`config.mk`:
```
export PLATFORM = ihp-sg13g2
export DESIGN_NAME = fetch_unit
export DESIGN_NICKNAME = d
export VERILOG_FILES = /design/src/rtl/fetch_unit_pkg.sv /design/src/rtl/fetch_unit_pc_counter.sv /design/src/rtl/fetch_unit.sv
export SDC_FILE = /design/constraint.sdc
export NUM_CORES = 1
export LEC_CHECK = 0
export BUFFER_PORTS_ARGS = -buffer_cell sg13g2_buf_4
export CAP_MARGIN = 30
export CORE_MARGIN = 25
export CORE_UTILIZATION = 45
export CTS_CLUSTER_SIZE = 4
export DETAILED_ROUTE_END_ITERATION = 16
export GPL_TIMING_DRIVEN = 0
export PLACE_DENSITY = 0.73
export SLEW_MARGIN = 15
export SYNTH_ARGS = -nofsm -noshare
export SYNTH_HDL_FRONTEND = slang
export SYNTH_SLANG_ARGS = --single-unit
export TNS_END_PERCENT = 5
```
`constraint.sdc`:
```
create_clock -name clk2 -period 1.4 [get_ports clk2]
set_clock_uncertainty 0.1 [all_clocks]
set_input_delay 0.14 -clock clk2 [delete_from_list [all_inputs] [get_ports clk2]]
set_output_delay 0.14 -clock clk2 [all_outputs]
set_load 0.05 [all_outputs]
```
`src/rtl/fetch_unit_pkg.sv`:
```
// fetch_unit_pkg: shared run-control state encoding and default widths for the fetch stage
package fetch_unit_pkg;
  localparam int PC_W_DEF = 12;
  localparam int ROM_W_DEF = 8;
  typedef enum logic [1:0] {
    ST_RUN  = 2'd0,
    ST_HALT = 2'd1,
    ST_STEP = 2'd2
  } state_t;
endpackage

```
`src/rtl/fetch_unit_pc_counter.sv`:
```
// pc_counter: program counter register with load, increment and hold, async reset
module pc_counter import fetch_unit_pkg::*; #(
  parameter int W = PC_W_DEF,
  parameter logic [W-1:0] RST = '0
) (
  input  logic         clk2,
  input  logic         reset2,
  input  logic         load,
  input  logic         inc,
  input  logic         hold,
  input  logic [W-1:0] d,
  output logic [W-1:0] q
);
  // hold freezes the count; load beats inc; increment wraps silently
  always_ff @(posedge clk2 or posedge reset2)
    if (reset2) q <= RST;
    else if (!hold) q <= load ? d : inc ? q + 1'b1 : q;
endmodule

```
`src/rtl/fetch_unit.sv`:
```
// fetch_unit: PC, instruction register and RUN/HALT/STEP run control gating the Phase enable
// Optional breakpoint comparator and bkpt_addr port are built when FETCH_BKPT_EN is defined.
module fetch_unit import fetch_unit_pkg::*; #(
  parameter int PC_W = PC_W_DEF,
  parameter int ROM_W = ROM_W_DEF,
  parameter logic [PC_W-1:0] RST_PC = '0
) (
  input  logic             clk2,
  input  logic             reset2,
  input  logic             phase,
  input  logic             inc_pc,
  input  logic             load_pc,
  input  logic [ROM_W-1:0] rom_data,
  input  logic             halt_req,
  input  logic             run_req,
  input  logic             step_req,
`ifdef FETCH_BKPT_EN
  input  logic [PC_W-1:0]  bkpt_addr,
`endif
  output logic [PC_W-1:0]  rom_addr,
  output logic [PC_W-1:0]  pc,
  output logic [3:0]       instr,
  output logic [3:0]       oprnd,
  output logic             phase_en,
  output logic             halted
);
  state_t state;
  logic [ROM_W-1:0] ir;
  logic halt_pend;
  logic frozen;
  logic [PC_W-1:0] target;
  assign frozen = state == ST_HALT;
  assign target = PC_W'({ir[3:0], rom_data});
  assign rom_addr = pc;
  assign instr = ir[ROM_W-1 -: 4];
  assign oprnd = ir[3:0];
  assign phase_en = !frozen;
  assign halted = frozen;
  pc_counter #(.W(PC_W), .RST(RST_PC)) u_pc (
    .clk2  (clk2),
    .reset2(reset2),
    .load  (load_pc),
    .inc   (inc_pc),
    .hold  (frozen),
    .d     (target),
    .q     (pc)
  );
`ifdef FETCH_BKPT_EN
  logic bkpt_hit;
  logic bkpt_skip;
  logic [PC_W-1:0] pc_next;
  assign pc_next = load_pc ? target : inc_pc ? pc + 1'b1 : pc;
`endif
  // instruction register captures the ROM byte on each unfrozen fetch edge
  always_ff @(posedge clk2 or posedge reset2)
    if (reset2) ir <= '0;
    else if (!phase && !frozen) ir <= rom_data;
  // run control: halts only at instruction boundaries (execute edges)
  always_ff @(posedge clk2 or posedge reset2)
    if (reset2) begin
      state <= ST_RUN;
      halt_pend <= 1'b0;
`ifdef FETCH_BKPT_EN
      bkpt_hit <= 1'b0;
      bkpt_skip <= 1'b0;
`endif
    end else begin
      case (state)
        ST_RUN: begin
          halt_pend <= (halt_req | halt_pend) & !phase;
          if (phase && (halt_req || halt_pend)) state <= ST_HALT;
`ifdef FETCH_BKPT_EN
          else if (phase && !bkpt_skip && pc_next == bkpt_addr) begin
            state <= ST_HALT;
            bkpt_hit <= 1'b1;
          end
          if (phase) bkpt_skip <= 1'b0;
`endif
        end
        ST_HALT: begin
          state <= run_req ? ST_RUN : step_req ? ST_STEP : ST_HALT;
`ifdef FETCH_BKPT_EN
          if (run_req || step_req) begin
            bkpt_hit <= 1'b0;
            bkpt_skip <= 1'b1;
          end
`endif
        end
        ST_STEP: begin
          if (phase) state <= ST_HALT;
`ifdef FETCH_BKPT_EN
          if (phase) bkpt_skip <= 1'b0;
`endif
        end
        default: state <= ST_RUN;
      endcase
    end
endmodule

```
After elaboration in Yosys (flattened, before gate mapping) --
Cells that the tools add are included.
Cells by class: reductions and logical operators 9, bitwise gates (word level) 3, $add $sub $neg 1, multiplexer cells 7, equality and inequality tests 4
Operators with widths (count):
- $mux W12 | 2
- $add A12 B1 Y12 const B | 1
- $mux W2 | 4
- $pmux W2 S3 | 1
- $ne A2 B2 Y1 const B | 2
- $reduce_and A2 Y1 | 2
- $eq A2 B1 Y1 const B | 1
- $eq A2 B2 Y1 const B | 1
- $logic_and A1 B1 Y1 | 2
- $logic_not A1 Y1 | 2
- $logic_not A2 Y1 | 1
- $reduce_bool A2 Y1 | 1
- $and A1 B1 Y1 | 1
- $logic_or A1 B1 Y1 | 1
- $not A1 Y1 | 1
- $or A1 B1 Y1 | 1
Word-level totals: output and inout bits 34, flip-flop bits (word level) 23, input bits 16

Longest topological paths before layout --
Gate-level depths: netlist of run 1.
depth in word-level cells 4, mapped depth 6

By module --
Synthesis of run 1 repeated with hierarchy kept, for this count alone.
Unflattened totals: cells, all modules 146, area total of the unflattened synthesis 2316.8 um^2
By module, submodules not included:
- pc_counter | seq. area each 587.9 um^2, area an instance 1404.2 um^2, times used 1, cells each 100
- fetch_unit | seq. area each 538.9 um^2, area an instance 912.6 um^2, times used 1, cells each 46

Worst setup path before layout of run 1 --
No wires, ideal clock.
path type reg-to-reg, start register u_pc.q[0], end register u_pc.q[8], slack 177 ps, buffers on the path 1, clock period less this slack 1223 ps, data required time 1177 ps, cell stages (with the launch flop) 6, data arrival time 999 ps, path through dfrbpq_1 > and4_1 > buf_8 > nand4_1 > or4_1 > nand4_1
On the way: longest elaborated chain between the ends 3
Ends and longest elaborated chain:
- start: declaration | line fetch_unit_pc_counter.sv:12 | output logic [W-1:0] q
- start signal: assignment | line fetch_unit_pc_counter.sv:17 | else if (!hold) q <= load ? d : inc ? q + 1'b1 : q;
- $add A12 B1 Y12 | line fetch_unit_pc_counter.sv:17
- $mux W12 (2 in series) | line fetch_unit_pc_counter.sv:17
No other way between the ends. The select of a mux whose other input is x is not followed. A chain may end at the register's enable or synchronous reset.

Worst setup path in the final report of run 1 --
start register u_pc.q[0], end register u_pc.q[11]
The elaborated chain is that of the path after synthesis.

==> impl_metrics.json, run 1 <==
{
  "synth_cells": 140,
  "worstReg2RegEnd": "u_pc.q[11]$_DFFE_PP0P_",
  "io_pins": 50,
  "postSynthAreaPerCell_sq_um": 16.6,
  "finalMaxSlewViolations": 0,
  "ant_nets": 0,
  "p_seq_share_pct": 44.0,
  "power_switching_share_pct": 38.3,
  "r2r_setup_slack_ns": 0.06,
  "clk_pin_slew_worst_paths_ns": 0.04,
  "p_comb_share_pct": 46.7,
  "dp_worst_setup_slack_ns": 0.0780,
  "die_w_um": 122,
  "syn-num-nets": 156,
  "cts_buffer_depth": 2,
  "worstSetupEndpoint": "u_pc.q[11]$_DFFE_PP0P_",
  "wl_um": 5670,
  "num_vias": 1228,
  "yosys_register_bits": 23,
  "postCtsSetupRepairBufs": 0,
  "nFillCells": 260,
  "hpwl_um": 4680,
  "ys_types": 27,
  "core_area_sq_um": 4830,
  "die-area_sq_um": 14800,
  "internal-power_w": 0.00183,
  "drive_above_1_share_pct": 30.9,
  "p_leak_nw": 127,
  "end_kind": "flip-flop",
  "netlist_top_cells_area": "dfrbpq_1, mux2_1, o21ai_1, buf_1, nand3_1",
  "fin_cells": 204,
  "wire_per_inst_um": 27.8,
  "fin_util_pct": 65.7,
  "cts_tree": "done",
  "cts_buffers": 5,
  "p_sw_w": 0.00113,
  "powerDensity_nw_per_um2": 933,
  "worst_hold_path_type": "in2reg",
  "period_share_pct": 95.6,
  "insertion_delay_ns": 0.19,
  "critical_path_arrival_ns": 1.30,
  "num_rows": 18,
  "grt_pass1_wl_um": 8720,
  "cp_max_fo": 8,
  "r2r_cells": 6,
  "drt-initial-drc-count": 74,
  "max_cap_violations": 0,
  "finalSetupViolations": 0,
  "relSlewSlack_pct": 89.4,
  "crit_type": "reg2reg",
  "max-vdd-ir-drop_v": 0.00630,
  "setup_ws_ns": 0.0612,
  "period_minus_slack_ns": 1.34,
  "r2r-start": "u_pc.q[0]$_DFFE_PP0P_",
  "ys_seq_area_share_pct": 48.6,
  "startpoint": "u_pc.q[0]$_DFFE_PP0P_",
  "clock_sinks": 23,
  "worst_setup_path_start_kind": "flip-flop",
  "ys_warn_count": 1,
  "status": "finished clean",
  "tightest_slew_ns": 0.266,
  "max_freq_mhz": 747,
  "cp.required_ns": 1.37,
  "grt_pass1_vias": 1249,
  "overflow": 0,
  "drc_errors": 0,
  "vias_per_cell": 6.02,
  "nWellTaps": 0,
  "antenna_cells": 0,
  "rsz0062_at_grt": "false",
  "initial_core_util_pct": 48.0,
  "syn_area_sq_um": 2320,
  "multi_input_area_sq_um": 980,
  "io_buffers": 48,
  "setup_tns_ns": 0,
  "gp_congestion": 0.506,
  "regArea_sq_um": 1130,
  "netlist.area_leader.share_pct": 48.6,
  "antenna_found_initial": 0,
  "synth_top_cell_by_area": "dfrbpq_1",
  "grt_usage_pct": 5.51,
  "syn2layout_area_growth_pct": 36.9,
  "nNetsFinal": 221,
  "cts-root-buf": "buf_4",
  "drv_fanout": 0,
  "first_pass_iters": 4,
  "p_clk_share_pct": 9.2,
  "die_h_um": 122,
  "post_cts_resized": 0,
  "grt_max_degree": 9,
  "hold_viol_final": 0,
  "htree_levels": 2,
  "cts_hold_buf": 0,
  "placedCellCount": 197
}
critical path, stage by stage, from the launching register on:
cell and delay [ns]:
dfrbpq_1 0.26, and4_1 0.21, buf_8 0.08, buf_1 0.15, and3_1 0.21, nand4_1 0.14
nand3_1 0.08
through the flow:
step	area [sq um]	hold slack, ns	total power (W)
after global placement	3020	0.172	0.00268
after global routing	3180	0.0241	0.00311
after CTS	3160	0.00653	0.00299
after floorplan	2320	0.112	0.00216
after detailed placement	3080	0.187	0.00272
final	3180	0.0300	0.00296
layout make-up:
cell class / count / share of cell area [%]
multi-input cells: 92 / 30.9
inverters: 6 / 1.14
flip-flops and latches: 23 / 35.5
plain buffers: 19 / 5.54
clock inverters: 1 / 0.171
repair buffers: 58 / 24.5
clock buffers: 5 / 2.29
worst min-delay path by stage:
stage / from / slack (ns) / end / depth (start not counted)
6_report: step_req / 0.03 / state[1]$_DFFE_PP0P_ / 3
5_1_grt: rom_data[3] / 0.02 / ir[3]$_DFFE_PP0P_ / 2
4_1_cts: phase / 0.007 / halt_pend$_DFFE_PP0P_ / 2
3_3_place_gp: halt_pend$_DFFE_PP0P_ / 0.17 / halt_pend$_DFFE_PP0P_ / 2
2_1_floorplan: phase / 0.11 / halt_pend$_DFFE_PP0P_ / 1
3_5_place_dp: halt_pend$_DFFE_PP0P_ / 0.19 / halt_pend$_DFFE_PP0P_ / 2
power by group through the flow:
| stage | Sequential [W] | Clock [W] | Combinational (W) |
|---|---|---|---|
| floorplan | 0.00157 | 0 | 0.000589 |
| global placement | 0.00130 | 0 | 0.00137 |
| detailed placement | 0.00131 | 0 | 0.00140 |
| CTS | 0.00131 | 0.000281 | 0.00141 |
| global route | 0.00133 | 0.000308 | 0.00147 |
| finish | 0.00130 | 0.000274 | 0.00138 |
placed cells by master, fill, tap and decap left out, types with 6 or more instances in the layout:
master / Yosys / routed
nor2_1: 11 / 11
a21oi_1: 6 / 6
nand3_1: 10 / 10
nor2b_1: 6 / 6
dfrbpq_1: 23 / 23
buf_4: 0 / 53
a22oi_1: 6 / 6
mux2_1: 8 / 8
o21ai_1: 13 / 13
buf_1: 14 / 23
nand4_1: 6 / 6
synthesized netlist by cell type:
cell / n
o21ai_1: 13
or4_1: 2
nand2b_2: 1
inv_2: 2
nand2b_1: 2
buf_8: 2
nor3_1: 3
nand4_1: 6
and2_1: 2
nand2_1: 2
and4_1: 2
a21oi_2: 1
buf_1: 14
nand3_1: 10
nand3b_1: 2
nor2b_1: 6
a21o_1: 4
a221oi_1: 2
mux2_1: 8
nor2_1: 11
a21oi_1: 6
dfrbpq_1: 23
inv_1: 4
nor2_2: 1
a22oi_1: 6
and3_1: 2
buf_2: 3
logic make-up (layout without fill, tap and decap cells):
family / after synthesis / after routing / synth area share (%)
AO/OA/AOI/OAI: 32 / 32 / 14.3
flip-flops: 23 / 23 / 48.6
multiplexers: 8 / 8 / 6.26
buffers and inverters: 25 / 89 / 9.16
AND/OR/NAND/NOR: 52 / 52 / 21.7
state kept, by name, indices dropped and copies added, names as in the netlist:
register   cells
u_pc.q        12
halt_pend      1
state          2
ir             8
routing by layer:
| layer | track usage [%] | wire [um] |
|---|---|---|
| Metal2 | 13.9 | 3010 |
| Metal3 | 8.73 | 2570 |
| Metal4 | 0.0647 | 91 |
| Metal5 | 0 | 0 |
Power figures use the tool's default switching activity.
==> run 2: changes to the inputs <==
Settings changed: CTS_BUF_LIST set to sg13g2_buf_16, SYNTH_HIERARCHICAL set to 1.
==> run 2 against run 1 <==
Utilization up 3.0 points. Die area about the same. Worst setup slack better by 0.030 ns. Critical path depth up 2. Count of clock-buffer cells in the layout unchanged. First-iteration DRC count up 35%. Fmax up 2.3%. Sequential power about the same. Total power up 17%. Global-route usage up 0.35 points. Area after synthesis about the same. Critical endpoint is now u_pc/q[5]$_DFFE_PP0P_.
==> impl_metrics.json, run 2 <==
{
  "grt_usage_pct": 5.87,
  "finalPower_w": 0.00347,
  "hold_viol_final": 0,
  "die_w_um": 122,
  "vias_per_cell": 6.09,
  "r2r_setup_slack_ns": 0.09,
  "ys.flop_type": "dfrbpq_1",
  "syn-num-nets": 162,
  "io_pins": 50,
  "final_cell_mix": "buf_4, buf_1, dfrbpq_1, o21ai_1, a21oi_1",
  "first_pass_iters": 4,
  "cp_max_fo": 8,
  "status": "finished clean",
  "clock_sinks": 23,
  "core_area_sq_um": 4830,
  "worst_hold_path_type": "in2reg",
  "ant_nets": 0,
  "max-vdd-ir-drop_v": 0.0138,
  "drive_above_1_share_pct": 31.0,
  "p_leak_nw": 120,
  "cts-root-buf": "buf_16",
  "ys_types": 30,
  "drv_fanout": 0,
  "crit_path_max_incr_delay_ns": 0.22,
  "num_vias": 1278,
  "finalSetupViolations": 0,
  "wire_per_inst_um": 29.2,
  "nNetsFinal": 227,
  "synth.most_common_cell": "dfrbpq_1",
  "finalMaxSlewViolations": 0,
  "insertion_delay_ns": 0.14,
  "largest-register": "u_pc/q",
  "post_cts_resized": 0,
  "drc_errors": 0,
  "dpl-instance-area_sq_um": 3060,
  "crit_chain": "nand2b_2 > inv_4 > buf_1 > nor2_2 > buf_2 > buf_1 > a21oi_1 > a21oi_1",
  "die-area_sq_um": 14800,
  "cts_buffer_depth": 2,
  "ys_seq_area_share_pct": 48.6,
  "syn2layout_area_growth_pct": 43.2,
  "cts_hold_buf": 0,
  "htree_levels": 2,
  "num_rows": 18,
  "initial_core_util_pct": 47.9,
  "wl_metal2_um": 3250,
  "synth_top_cell_by_area": "dfrbpq_1",
  "tightest_slew_ns": 0.239,
  "period_minus_slack_ns": 1.31,
  "powerDensity_nw_per_um2": 1050,
  "cp.required_ns": 1.31,
  "end_kind": "flip-flop",
  "setup_ws_ns": 0.0911,
  "grt_max_degree": 9,
  "gp_congestion": 0.499,
  "max_cap_violations": 0,
  "die_h_um": 122,
  "clk_pin_slew_worst_paths_ns": 0.02,
  "antenna_found_initial": 0,
  "worst_setup_path_start_kind": "flip-flop",
  "nWellTaps": 0,
  "yosys_register_bits": 23,
  "synth_top_cells_by_count": "dfrbpq_1, o21ai_1, buf_1",
  "ys_warn_count": 4,
  "grt_pass1_vias": 1287,
  "relSlewSlack_pct": 90.5,
  "hpwl_um": 5010,
  "wl_metal4_um": 206,
  "antenna_cells": 0,
  "crit_type": "reg2reg",
  "netlist_top_cells_area": "dfrbpq_1, o21ai_1, mux2_1, a21oi_1, buf_1",
  "cts_buffers": 5,
  "synth_cells": 146,
  "crit_family": "buffers and inverters",
  "io_buffers": 48,
  "netlist.area_leader.share_pct": 48.6,
  "reg.largest.list": "u_pc/q (12), ir (8), state (2)",
  "grt_pass1_wl_um": 9100,
  "wl_um": 6140,
  "cts_tree": "done",
  "final_area_sq_um": 3320,
  "wl_metal3_um": 2680,
  "syn_area_sq_um": 2320,
  "dp_worst_setup_slack_ns": 0.0486,
  "critPathSlowestCell": "dfrbpq_1",
  "max_freq_mhz": 764,
  "period_share_pct": 93.5,
  "critical_path_arrival_ns": 1.22,
  "drt-initial-drc-count": 100,
  "worst-path-buf-inv": 4,
  "largest_reg_flops": 12,
  "setup_tns_ns": 0,
  "postSynthAreaPerCell_sq_um": 15.9,
  "layout_commonest_cell": "buf_4",
  "overflow": 0,
  "rsz0062_at_grt": "false",
  "finalHoldWorstSlack_ns": 0.0738
}
-- run 2: per-layer routing --
metal   GRT usage [%]  up-vias  part of all wire [%]
Metal5              0        -                     0
Metal4          0.226        0                   3.4
Metal3           8.88       35                    44
Metal2           15.1      591                    53
Metal1              -      652                     -
-- run 2: worst paths after layout --
kind	from	to	depth (start not counted)
worst max-delay path	state[1]$_DFFE_PP0P_	u_pc/q[5]$_DFFE_PP0P_	8
worst min-delay path	phase	halt_pend$_DFFE_PP0P_	2
worst max register to register	state[1]$_DFFE_PP0P_	u_pc/q[5]$_DFFE_PP0P_	8
worst min register to register	halt_pend$_DFFE_PP0P_	halt_pend$_DFFE_PP0P_	2
max in group asynchronous	reset2	ir[1]$_DFFE_PP0P_	3
min in group asynchronous	reset2	ir[6]$_DFFE_PP0P_	2
-- run 2: cell families (layout without fill, tap and decap cells) --
group,Yosys count,in the layout,synth area share [%]
flip-flops,23,23,48.6
multiplexers,8,8,6.27
AO/OA/AOI/OAI,38,38,16.0
AND/OR/NAND/NOR,53,53,21.2
buffers and inverters,24,88,7.91
-- run 2: worst reg2reg max path: cells and delay by family, from the launching register on --
family          cells  stage delay (ns)
buf+inv             4             0.44
simple gates        2             0.23
flops               1             0.22
compound gates      2             0.18
-- run 2: repair_timing --
action	in CTS	in global routing
hold endpoints to repair	0	0
endpoints found under the setup margin	0	3
setup buffers	0	3
-- run 2: power by group --
group	internal (W)	switching [W]	total (W)
Clock	0.000522	0.000203	0.000725
Combinational	0.000535	0.000876	0.00141
Sequential	0.00116	0.000174	0.00133
-- run 2: per-stage QoR --
step                      cells  utilization [%]
after global routing        210             68.7
after floorplan             146                -
after detailed placement    201             63.4
after global placement      194             62.3
after CTS                   207             68.2
final                       210             68.7
-- run 2: cell type report --
type | instances | area, sq um
clock buffer | 5 | 227
timing repair buffer | 58 | 769
sequential | 23 | 1130
buffer | 18 | 143
inverter | 6 | 39.9
clock inverter | 1 | 5.44
fill | 248 | 1520
multi-input combinational | 99 | 1010
==> run 3: changes to the inputs <==
Settings changed: MAX_ROUTING_LAYER set to Metal4.
==> run 3 against run 2 <==
Register-to-register slack hardly changed. Highest routed layer unchanged. Die area stayed put. Critical endpoint unchanged. Worst setup slack worse by 0.010 ns. Non-clock buffer count unchanged. Cell area unchanged. Via count grew 1.8%. Final cell count unchanged. Fmax fell by 0.77%. Critical path depth unchanged. Total power barely moved. Flip-flop and latch count unchanged. Largest power group unchanged. Count of clock-buffer cells in the layout unchanged.
==> impl_metrics.json, run 3 (synthesis gave the netlist of run 2 again) <==
{
  "critical_path_arrival_ns": 1.23,
  "hold_viol_final": 0,
  "first_pass_iters": 4,
  "worst-path-buf-inv": 4,
  "clock_sinks": 23,
  "fin_util_pct": 68.7,
  "max_cap_violations": 0,
  "grt_pass1_wl_um": 9150,
  "cts_buffer_depth": 2,
  "crit_type": "reg2reg",
  "finalMaxSlewViolations": 0,
  "post_cts_resized": 0,
  "wire_per_inst_um": 29.3,
  "num_vias": 1301,
  "die-area_sq_um": 14800,
  "cts_hold_buf": 0,
  "cts_buffers": 5,
  "cp_max_fo": 8,
  "powerDensity_nw_per_um2": 1050,
  "cp.required_ns": 1.31,
  "status": "finished clean",
  "wl_um": 6150,
  "p_leak_nw": 120,
  "worst_setup_path_start_kind": "flip-flop",
  "largest_reg_flops": 12,
  "clk_pin_slew_worst_paths_ns": 0.02,
  "insertion_delay_ns": 0.13,
  "reg.largest.list": "u_pc/q (12), ir (8), state (2)",
  "worst_hold_path_type": "in2reg",
  "fin_cells": 210,
  "io_pins": 50,
  "max-vdd-ir-drop_v": 0.0138,
  "antenna_found_initial": 0,
  "end_kind": "flip-flop",
  "grt_max_degree": 9,
  "placedCellCount": 201,
  "period_share_pct": 94.2,
  "cts_tree": "done",
  "layout_commonest_cell": "buf_4",
  "nWellTaps": 0,
  "cts-root-buf": "buf_16",
  "hpwl_um": 5010,
  "htree_levels": 2,
  "drt-initial-drc-count": 124,
  "overflow": 0,
  "crit_cells": 8,
  "largest-register": "u_pc/q",
  "gp_congestion": 0.619,
  "ant_nets": 0,
  "tightest_slew_ns": 0.248,
  "die_h_um": 122,
  "grt_usage_pct": 8.17,
  "final_cell_mix": "buf_4, buf_1, dfrbpq_1, o21ai_1, a21oi_1",
  "crit_chain": "nand2b_2 > inv_4 > buf_1 > nor2_2 > buf_2 > buf_1 > a21oi_1 > a21oi_1",
  "max_freq_mhz": 758,
  "drv_fanout": 0,
  "setup_tns_ns": 0,
  "die_w_um": 122,
  "holdPathStages": 2,
  "r2r_cells": 8,
  "io_buffers": 48,
  "vias_per_cell": 6.20,
  "num_rows": 18,
  "relSlewSlack_pct": 90.1,
  "crit_path_max_incr_delay_ns": 0.22,
  "finalSetupViolations": 0,
  "crit_family": "buffers and inverters",
  "core_area_sq_um": 4830,
  "grt_pass1_vias": 1283,
  "period_minus_slack_ns": 1.32,
  "initial_core_util_pct": 47.9,
  "antenna_cells": 0,
  "rsz0062_at_grt": "false",
  "drc_errors": 0,
  "drive_above_1_share_pct": 31.0,
  "critPathSlowestCell": "dfrbpq_1",
  "syn2layout_area_growth_pct": 43.2,
  "nNetsFinal": 227
}
## run 3: cell counts in the layout (fill, tap and decap cells not counted)
Identical to the previous run, type by type.
## run 3: timing repair
action | in CTS | in global routing
hold endpoints to repair | 0 | 0
endpoints found under the setup margin | 0 | 3
setup buffers | 0 | 3
## run 3: where the power goes
group          internal (W)  switching [W]
sequential          0.00116       0.000172
clock              0.000522       0.000204
combinational      0.000535       0.000875
## run 3: metrics by stage
step / worst slack (ns) / power (W) / hold slack [ns] / area (sq um)
final: 0.0810 / 0.00347 / 0.0745 / 3320
after global routing: 0.0339 / 0.00362 / 0.0717 / 3320
after CTS: 0.0388 / 0.00349 / 0.0655 / 3300
after detailed placement: 0.0486 / 0.00276 / 0.197 / 3060
after global placement: 0.201 / 0.00271 / 0.174 / 3010
after floorplan: 0.144 / 0.00218 / 0.112 / 2320
## run 3: area by class of cell
type,instances,area [sq um]
Buffer,18,143
Fill cell,248,1520
Multi-Input combinational cell,99,1010
Clock buffer,5,227
Clock inverter,1,5.44
Timing Repair Buffer,58,769
Sequential cell,23,1130
Inverter,6,39.9
## run 3: worst register-to-register path, stage delays in order (launching register included)
cell      delay [ns]
dfrbpq_1        0.22
nand2b_2        0.13
inv_4           0.03
buf_1           0.14
nor2_2          0.11
buf_2           0.11
buf_1           0.17
a21oi_1         0.10
a21oi_1         0.08
## run 3: routing by layer
metal	global-route usage (%)	share of wire, %	up-vias	routed length (um)
Metal1	-	-	650	-
Metal2	15.2	53	605	3250
Metal3	8.83	43	46	2660
Metal4	0.259	3.8	0	235
Metal5	-	0	-	0
## run 3: final timing paths
path | end | slack [ns] | startpoint
setup / recovery | u_pc/q[5]$_DFFE_PP0P_ | 0.08 | state[1]$_DFFE_PP0P_
hold / removal | halt_pend$_DFFE_PP0P_ | 0.07 | phase
setup reg to reg | u_pc/q[5]$_DFFE_PP0P_ | 0.08 | state[1]$_DFFE_PP0P_
hold reg to reg | halt_pend$_DFFE_PP0P_ | 0.20 | halt_pend$_DFFE_PP0P_
max in group asynchronous | ir[1]$_DFFE_PP0P_ | 0.73 | reset2
min in group asynchronous | ir[6]$_DFFE_PP0P_ | 0.17 | reset2
